## src/rtl/inst_fetch.sv

```systemverilog
// IF-stage fetch engine: one outstanding SRAM-like instruction request, a registered
// output slot backed by a one-entry skid buffer, and redirect cancellation on except.
module inst_fetch #(
  parameter int                ADDR_W   = 32,
  parameter logic [ADDR_W-1:0] NOP_INST = '0
) (
  input  logic              clk,
  input  logic              rst,
  input  logic [ADDR_W-1:0] pc,
  input  logic              except,
  input  logic              stall_in,
  output logic              stall_out,
  output logic              inst_req,
  output logic [ADDR_W-1:0] inst_addr,
  input  logic              inst_addr_ok,
  input  logic              inst_data_ok,
  input  logic [ADDR_W-1:0] inst_rdata,
  output logic              inst_valid,
  output logic [ADDR_W-1:0] inst,
  output logic [ADDR_W-1:0] inst_pc,
  output logic              inst_adel
);

  typedef enum logic [1:0] {S_REQ, S_WAIT, S_HOLD, S_CANCEL} state_t;

  state_t            state_q, state_d;
  logic [ADDR_W-1:0] req_pc_q, req_pc_d;
  logic [ADDR_W-1:0] skid_data_q, skid_data_d;
  logic [ADDR_W-1:0] skid_pc_q, skid_pc_d;
  logic              skid_adel_q, skid_adel_d;
  logic              inst_valid_q, inst_valid_d;
  logic [ADDR_W-1:0] inst_q, inst_d;
  logic [ADDR_W-1:0] inst_pc_q, inst_pc_d;
  logic              inst_adel_q, inst_adel_d;

  logic except_hold;
  logic fault;
  logic done;
  logic slot_free;
  logic advance;

  // The redirect pulse already carries the new target on pc; no request goes out with it.
  assign except_hold = except;
  assign fault       = (state_q == S_REQ) && (pc[1:0] != 2'b00);
  assign done        = ((state_q == S_WAIT) && inst_data_ok) || fault;
  assign slot_free   = !inst_valid_q || !stall_in;
  assign advance     = (done || (state_q == S_HOLD)) && slot_free && !except;

  assign inst_req   = (state_q == S_REQ) && (pc[1:0] == 2'b00) && !except_hold;
  assign inst_addr  = pc;
  assign stall_out  = !advance;
  assign inst_valid = inst_valid_q;
  assign inst       = inst_q;
  assign inst_pc    = inst_pc_q;
  assign inst_adel  = inst_adel_q;

  always_comb begin
    state_d      = state_q;
    req_pc_d     = req_pc_q;
    skid_data_d  = skid_data_q;
    skid_pc_d    = skid_pc_q;
    skid_adel_d  = skid_adel_q;
    inst_valid_d = inst_valid_q && stall_in;
    inst_d       = inst_q;
    inst_pc_d    = inst_pc_q;
    inst_adel_d  = inst_adel_q;

    if (except) begin
      inst_valid_d = 1'b0;
      skid_data_d  = '0;
      skid_pc_d    = '0;
      skid_adel_d  = 1'b0;
      unique case (state_q)
        S_REQ:    state_d = (inst_req && inst_addr_ok) ? S_CANCEL : S_REQ;
        S_WAIT:   state_d = inst_data_ok ? S_REQ : S_CANCEL;
        S_HOLD:   state_d = S_REQ;
        S_CANCEL: state_d = S_CANCEL;
        default:  state_d = S_REQ;
      endcase
    end else begin
      unique case (state_q)
        S_REQ: begin
          if (fault) begin
            if (slot_free) begin
              inst_valid_d = 1'b1;
              inst_d       = NOP_INST;
              inst_pc_d    = pc;
              inst_adel_d  = 1'b1;
            end else begin
              skid_data_d = NOP_INST;
              skid_pc_d   = pc;
              skid_adel_d = 1'b1;
              state_d     = S_HOLD;
            end
          end else if (inst_req && inst_addr_ok) begin
            req_pc_d = pc;
            state_d  = S_WAIT;
          end
        end
        S_WAIT: begin
          if (inst_data_ok) begin
            if (slot_free) begin
              inst_valid_d = 1'b1;
              inst_d       = inst_rdata;
              inst_pc_d    = req_pc_q;
              inst_adel_d  = 1'b0;
              state_d      = S_REQ;
            end else begin
              skid_data_d = inst_rdata;
              skid_pc_d   = req_pc_q;
              skid_adel_d = 1'b0;
              state_d     = S_HOLD;
            end
          end
        end
        S_HOLD: begin
          if (slot_free) begin
            inst_valid_d = 1'b1;
            inst_d       = skid_data_q;
            inst_pc_d    = skid_pc_q;
            inst_adel_d  = skid_adel_q;
            state_d      = S_REQ;
          end
        end
        S_CANCEL: begin
          if (inst_data_ok) state_d = S_REQ;
        end
        default: state_d = S_REQ;
      endcase
    end
  end

  always_ff @(posedge clk or negedge rst) begin
    if (!rst) begin
      state_q      <= S_REQ;
      req_pc_q     <= '0;
      skid_data_q  <= '0;
      skid_pc_q    <= '0;
      skid_adel_q  <= 1'b0;
      inst_valid_q <= 1'b0;
      inst_q       <= '0;
      inst_pc_q    <= '0;
      inst_adel_q  <= 1'b0;
    end else begin
      state_q      <= state_d;
      req_pc_q     <= req_pc_d;
      skid_data_q  <= skid_data_d;
      skid_pc_q    <= skid_pc_d;
      skid_adel_q  <= skid_adel_d;
      inst_valid_q <= inst_valid_d;
      inst_q       <= inst_d;
      inst_pc_q    <= inst_pc_d;
      inst_adel_q  <= inst_adel_d;
    end
  end

endmodule

```

## config.mk

```make
export PLATFORM = asap7
export DESIGN_NAME = inst_fetch
export DESIGN_NICKNAME = d
export VERILOG_FILES = /design/src/rtl/inst_fetch.sv
export SDC_FILE = /design/constraint.sdc
export NUM_CORES = 1
export LEC_CHECK = 0
export ABC_AREA = 1
export BUFFER_PORTS_ARGS = -buffer_cell BUFx3_ASAP7_75t_R
export CAP_MARGIN = 20
export CORE_ASPECT_RATIO = 0.9
export CORE_UTILIZATION = 40
export CORNER = BC
export CTS_CLUSTER_SIZE = 28
export DETAILED_ROUTE_END_ITERATION = 8
export PLACE_DENSITY = 0.73
export SETUP_SLACK_MARGIN = 20.0
export SLEW_MARGIN = 0
export SYNTH_ARGS = -nofsm -noshare
export SYNTH_HDL_FRONTEND = slang
export SYNTH_SLANG_ARGS = --single-unit
```

## constraint.sdc

```tcl
# times in ps, capacitances in fF
create_clock -name clk -period 192 [get_ports clk]
set_clock_uncertainty 20 [all_clocks]
set_input_delay 19.2 -clock clk [delete_from_list [all_inputs] [get_ports clk]]
set_output_delay 19.2 -clock clk [all_outputs]
set_load 10 [all_outputs]
```

==> flow_summary.ini, run 1 <==
[run_status]
status = complete, but fails checks
violations = setup timing

[cells_and_area]
areaGrowthSynthToFinish_pct = 55.0
diodes = 0
design_area_um2 = 228
utilization = 0.625
layout-drive-gt1-share = 0.459
fin_cells = 2021
nNetsFinal = 1946

[logic_synthesis]
synth_area_um2 = 147
yosys.area.top_type = DFFASRHQNx1
netlist_top_cells_count = NAND2x1, INVx1, OAI21x1
seq_area_frac_synth = 0.424
synthArstFlopShare = 1.00
yosysWarnings = 1
yosysTopAreaCellShare = 0.424
ys_ff_latch = 165
synthFlopType = DFFASRHQNx1
syn_area_per_cell_um2 = 0.129
syn_inst = 1141
yosys-top-cells-area = DFFASRHQNx1, NAND2x1, OAI21x1
synth.most_common_cell = NAND2x1
post_synth_num_cell_types = 23

[critical_path]
crit_path_cell_trace = BUFx6f > BUFx6f > NOR2x2 > AOI211x1 > NOR2x1 > INVx3 > BUFx3 > BUFx6f > BUFx12f > BUFx6f > BUFx12f > OAI21x1
required_ps = 221
crit_type = reg2reg
end_kind = flop
crit_arrival_ps = 282
critPathMaxStageDelay_ps = 42
cp_common_cell = BUFx6f
crit_path_max_fanout = 8
cp-start-kind = flop
cp_slowest_cell = DFFASRHQNx1

[run]
maxCapViolations = 0

[detailed_routing]
drt_iter0_drc = 190
drtPass1Iterations = 3
routed_wl_um = 4070
wire_per_inst_um = 2.02
via_count = 12800
ant_nets = 0
drc = 0
viasPerCell = 6.35

[grt]
grt_pass1_vias = 11700
globalRouteOverflowTotal = 0
grt_first_pass_wirelength_um = 5960
grt_max_degree = 50
track_usage = 0.102

[clock_tree]
cts_sinks = 165
cts_tree = done
htreeDepth = 4
clk_latency_ps = 64
clk_pin_slew_ps = 16
cts_root_buf = BUFx4
numCtsBuffers = 17
clock_path_buffers = 2

[placement]
gp_congestion = 0.555
dp_cells = 1589
portBuffers = 169
place_area_um2 = 177
place_hpwl_um = 2370

[sta]
drv_slew = 0
min_period_ps = 253
clock.fmax_mhz = 3960
rsz0062_at_grt = yes
fin_ws_ps = -60.8
hold_viol = 0
tightest_slew_ps = 170
setup_viol = 167
slew_headroom = 0.468
fin_crit_sh = 1.32

[floorplanning]
die-width_um = 22.2
die_h_um = 20.2
rows = 67
start_util = 0.403
coreArea_um2 = 365
dieArea_um2 = 449
num_io_pins = 170

[power_and_ir_drop]
p_per_area_mw_per_mm2 = 40400
p_int_mw = 4.91
p_leak_nw = 140
seqPwrFrac = 0.207
p_clk_frac = 0.123
combPwrFrac = 0.670
switching_share = 0.468
p_sw_mw = 4.31
vdd_drop_max_mv = 12.8

[worst_hold_path]
hold_class = in2reg
## area by class of cell
cell class	count	area (um2)
Clock inverter	7	0.569
Sequential cell	165	62.5
Tap cell	134	3.91
Timing Repair Buffer	657	66.3
Clock buffer	23	4.23
Tie cell	165	7.22
Multi-Input combinational cell	664	73.6
Fill cell	1650	137
Inverter	206	10.2
## worst paths after layout
kind / start / end / slack, ps / cells past startpoint
setup reg to reg: state_q[0] / inst[5] / -61 / 12
hold reg to reg: inst_pc[26] / inst_pc[26] / 26 / 3
max in group asynchronous: rst / req_pc_q[2] / 60 / 8
hold / removal: pc[12] / inst_pc[12] / 3 / 7
setup / recovery: state_q[0] / inst[5] / -61 / 12
min in group asynchronous: rst / skid_pc_q[25] / 6 / 7
## metrics by stage
step	hold WS (ps)	TNS, ps	setup WS (ps)	total power [mW]
finish	2.96	-7405	-60.8	9.22
detailed placement	15.5	-2626	-21.8	6.57
floorplan	-17.7	-3417	-28.7	5.62
global route	0.731	-8400	-68.1	9.47
CTS	0.119	-6227	-59.1	8.22
global placement	16.7	-2431	-19.8	6.54
## power groups by stage
stage	registers [mW]	clock network [mW]	logic [mW]
global placement	1.87	0	4.67
global route	1.93	1.18	6.36
finish	1.91	1.13	6.18
detailed placement	1.88	0	4.69
CTS	1.86	1.14	5.22
floorplan	1.86	0	3.76
## state kept, by name, indices dropped and copies added, names as in the netlist
register and count:
inst 32, inst_pc 32, req_pc_q 32, skid_data_q 32
skid_pc_q 32, state_q 2, inst_adel 1, inst_valid 1
skid_adel_q 1
## layer usage
metal / up-vias / share of wire / GRT usage / wire, um
M5: 0 / 0.022 / 0.0183 / 88
M2: 7085 / 0.34 / 0.234 / 1400
M3: 814 / 0.53 / 0.214 / 2170
M4: 109 / 0.10 / 0.0305 / 416
M1: 4832 / - / - / -
M7: - / 0 / 0 / 0
M6: 0 / 0 / 0 / 0
## cells by family after synthesis
family,after synthesis,synth area share
flip-flops,165,0.424
buffers and inverters,313,0.118
AND/OR/NAND/NOR,358,0.216
other,1,0.000297
AO/OA/AOI/OAI,304,0.241
## worst max-delay path: cells and delay by family, from the launching register on
kind,cells,cell delay (ps)
compound gates,2,27
buf+inv,8,115
flops,1,42
simple gates,2,24
## cells in the final DEF (no fill, tap or decap), drive strengths merged
cell type | synthesis | routed
BUF | 107 | 680
NAND2 | 239 | 240
INV | 206 | 213
OAI21 | 170 | 170
DFFASRHQN | 165 | 165
TIEHI | 1 | 165
AOI21 | 70 | 70
AND3 | 66 | 67
NOR2 | 46 | 46
OAI22 | 32 | 32
AO21 | 31 | 31
AND2 | 3 | 3
NOR3 | 2 | 2
AOI211 | 1 | 1
NAND3 | 1 | 1
OR2 | 1 | 1
## timing repair
item,4_1_cts,5_1_grt
resized for setup,112,291
setup buffers,26,73
hold buffers,270,1
setup endpoints to repair,233,233
gates cloned,23,9
endpoints found under the hold margin,329,1
pin swaps,10,76
(Power assumes the default switching activity.)
==> run 2: changes to the inputs <==
SETUP_SLACK_MARGIN = 30.0   (was 20.0)
==> flow_summary.ini, run 2 (synthesis gave the netlist of run 1 again) <==
[clock_tree]
numCtsBuffers = 17
cts_tree = done
cts_sinks = 165
clk_pin_slew_ps = 12
clock_path_buffers = 2
clk_latency_ps = 63
cts_root_buf = BUFx4
htreeDepth = 4

[critical_path]
crit_path_max_fanout = 8
cp_common_cell = BUFx6f
cp_slowest_cell = DFFASRHQNx1
cp-start-kind = flop
crit_type = reg2reg
crit_family = buffers and inverters
required_ps = 221
critPathBufInv = 8
critPathMaxStageDelay_ps = 42
crit_path_cell_trace = BUFx6f > BUFx6f > NOR2x2 > AOI211x1 > NOR2x1 > INVx3 > BUFx3 > BUFx6f > BUFx12f > BUFx6f > BUFx12f > OAI21x1
end_kind = flop
crit_arrival_ps = 282

[placement]
place_area_um2 = 177
pre_cts_ws_ps = -21.8
place_hpwl_um = 2370
portBuffers = 169
gp_congestion = 0.555

[sta]
fin_ws_ps = -60.6
rsz0062_at_grt = yes
setup_viol = 167
clock.fmax_mhz = 3960
min_period_ps = 253
tightest_slew_ps = 173
drv_slew = 0
slew_headroom = 0.459
fin_crit_sh = 1.32
hold_slack_ps = -9.01
hold_viol = 1

[detailed_routing]
drt_iter0_drc = 191
drc = 0
ant_nets = 0
viasPerCell = 6.34
routed_wl_um = 4070
wire_per_inst_um = 2.01
via_count = 12800
drtPass1Iterations = 3

[cells_and_area]
nNetsFinal = 1946
areaGrowthSynthToFinish_pct = 55.0
diodes = 0
final.fill_count = 1637
final_common_cell = BUFx2
regArea_um2 = 62.5
design_area_um2 = 228
layout-drive-gt1-share = 0.459
final_cell_mix = BUFx2, BUFx3, OAI21x1, DFFASRHQNx1, TIEHIx1
multiInputGateArea_um2 = 73.6

[floorplanning]
coreArea_um2 = 365
rows = 67
num_io_pins = 170
die_h_um = 20.2
die-width_um = 22.2
start_util = 0.403
dieArea_um2 = 449

[grt]
globalRouteOverflowTotal = 0
grt_pass1_vias = 11700
grt_first_pass_wirelength_um = 5940
track_usage = 0.102
grt_max_degree = 50

[worst_hold_path]
hold_class = in2reg

[run]
maxCapViolations = 0

[power_and_ir_drop]
p_per_area_mw_per_mm2 = 40400
p_leak_nw = 140
vdd_drop_max_mv = 12.7

[run_status]
violations = hold timing, setup timing
status = complete, but fails checks
run 2: cell counts in the layout (fill, tap and decap cells not counted):
No cell type changed its count.
run 2: worst paths after layout:
kind / slack (ps) / cells past startpoint / from / to
max in group asynchronous: 60 / 8 / rst / inst_valid
setup reg to reg: -61 / 12 / state_q[0] / inst[5]
min in group asynchronous: 7 / 7 / rst / inst[9]
hold reg to reg: 26 / 3 / inst_pc[26] / inst_pc[26]
setup / recovery: -61 / 12 / state_q[0] / inst[5]
hold / removal: -9 / 6 / stall_in / inst_valid
run 2: routing by layer:
layer,vias to the layer above,global-route usage,part of all wire,wire length [um]
M6,0,0,0,0
M5,0,0.0182,0.021,85
M1,4832,-,-,-
M3,782,0.213,0.53,2170
M4,106,0.0304,0.098,400
M7,-,0,0,0
M2,7086,0.234,0.35,1410
run 2: worst reg2reg max path, delay by kind of cell, from the launching register on:
kind / cells / stage delay [ps]
buffers and inverters: 8 / 124
flip-flops: 1 / 42
AO/OA/AOI/OAI: 2 / 28
AND/OR/NAND/NOR: 2 / 24
run 2: per-stage QoR:
step / TNS (ps) / util / power [mW] / cells
after floorplan: -3417 / - / 5.62 / 1305
after global routing: -8411 / 0.625 / 9.47 / 2021
after CTS: -6227 / 0.576 / 8.22 / 1938
after global placement: -2431 / 0.485 / 6.54 / 1589
final: -7423 / 0.625 / 9.22 / 2021
after detailed placement: -2626 / 0.485 / 6.57 / 1589
run 2: where the power goes:
group          switching [mW]  internal (mW)  total (mW)
Clock                   0.511          0.625        1.14
Sequential              0.199           1.71        1.91
Combinational            3.60           2.57        6.17
Total                    4.31           4.91        9.22
run 2: cell type report:
cell class,instances,area share
Multi-Input combinational cell,664,0.322
Sequential cell,165,0.274
Tap cell,134,0.0171
Tie cell,165,0.0316
Timing Repair Buffer,657,0.290
Inverter,206,0.0445
Clock inverter,7,0.00249
Clock buffer,23,0.0185
run 2: timing repair:
| action | CTS | global route |
|---|---|---|
| hold buffers | 270 | 1 |
| gates cloned | 23 | 9 |
| resized for setup | 112 | 291 |
| setup buffers | 26 | 73 |
| hold endpoints to repair | 329 | 2 |
| pin swaps | 10 | 76 |
| endpoints found under the setup margin | 233 | 233 |
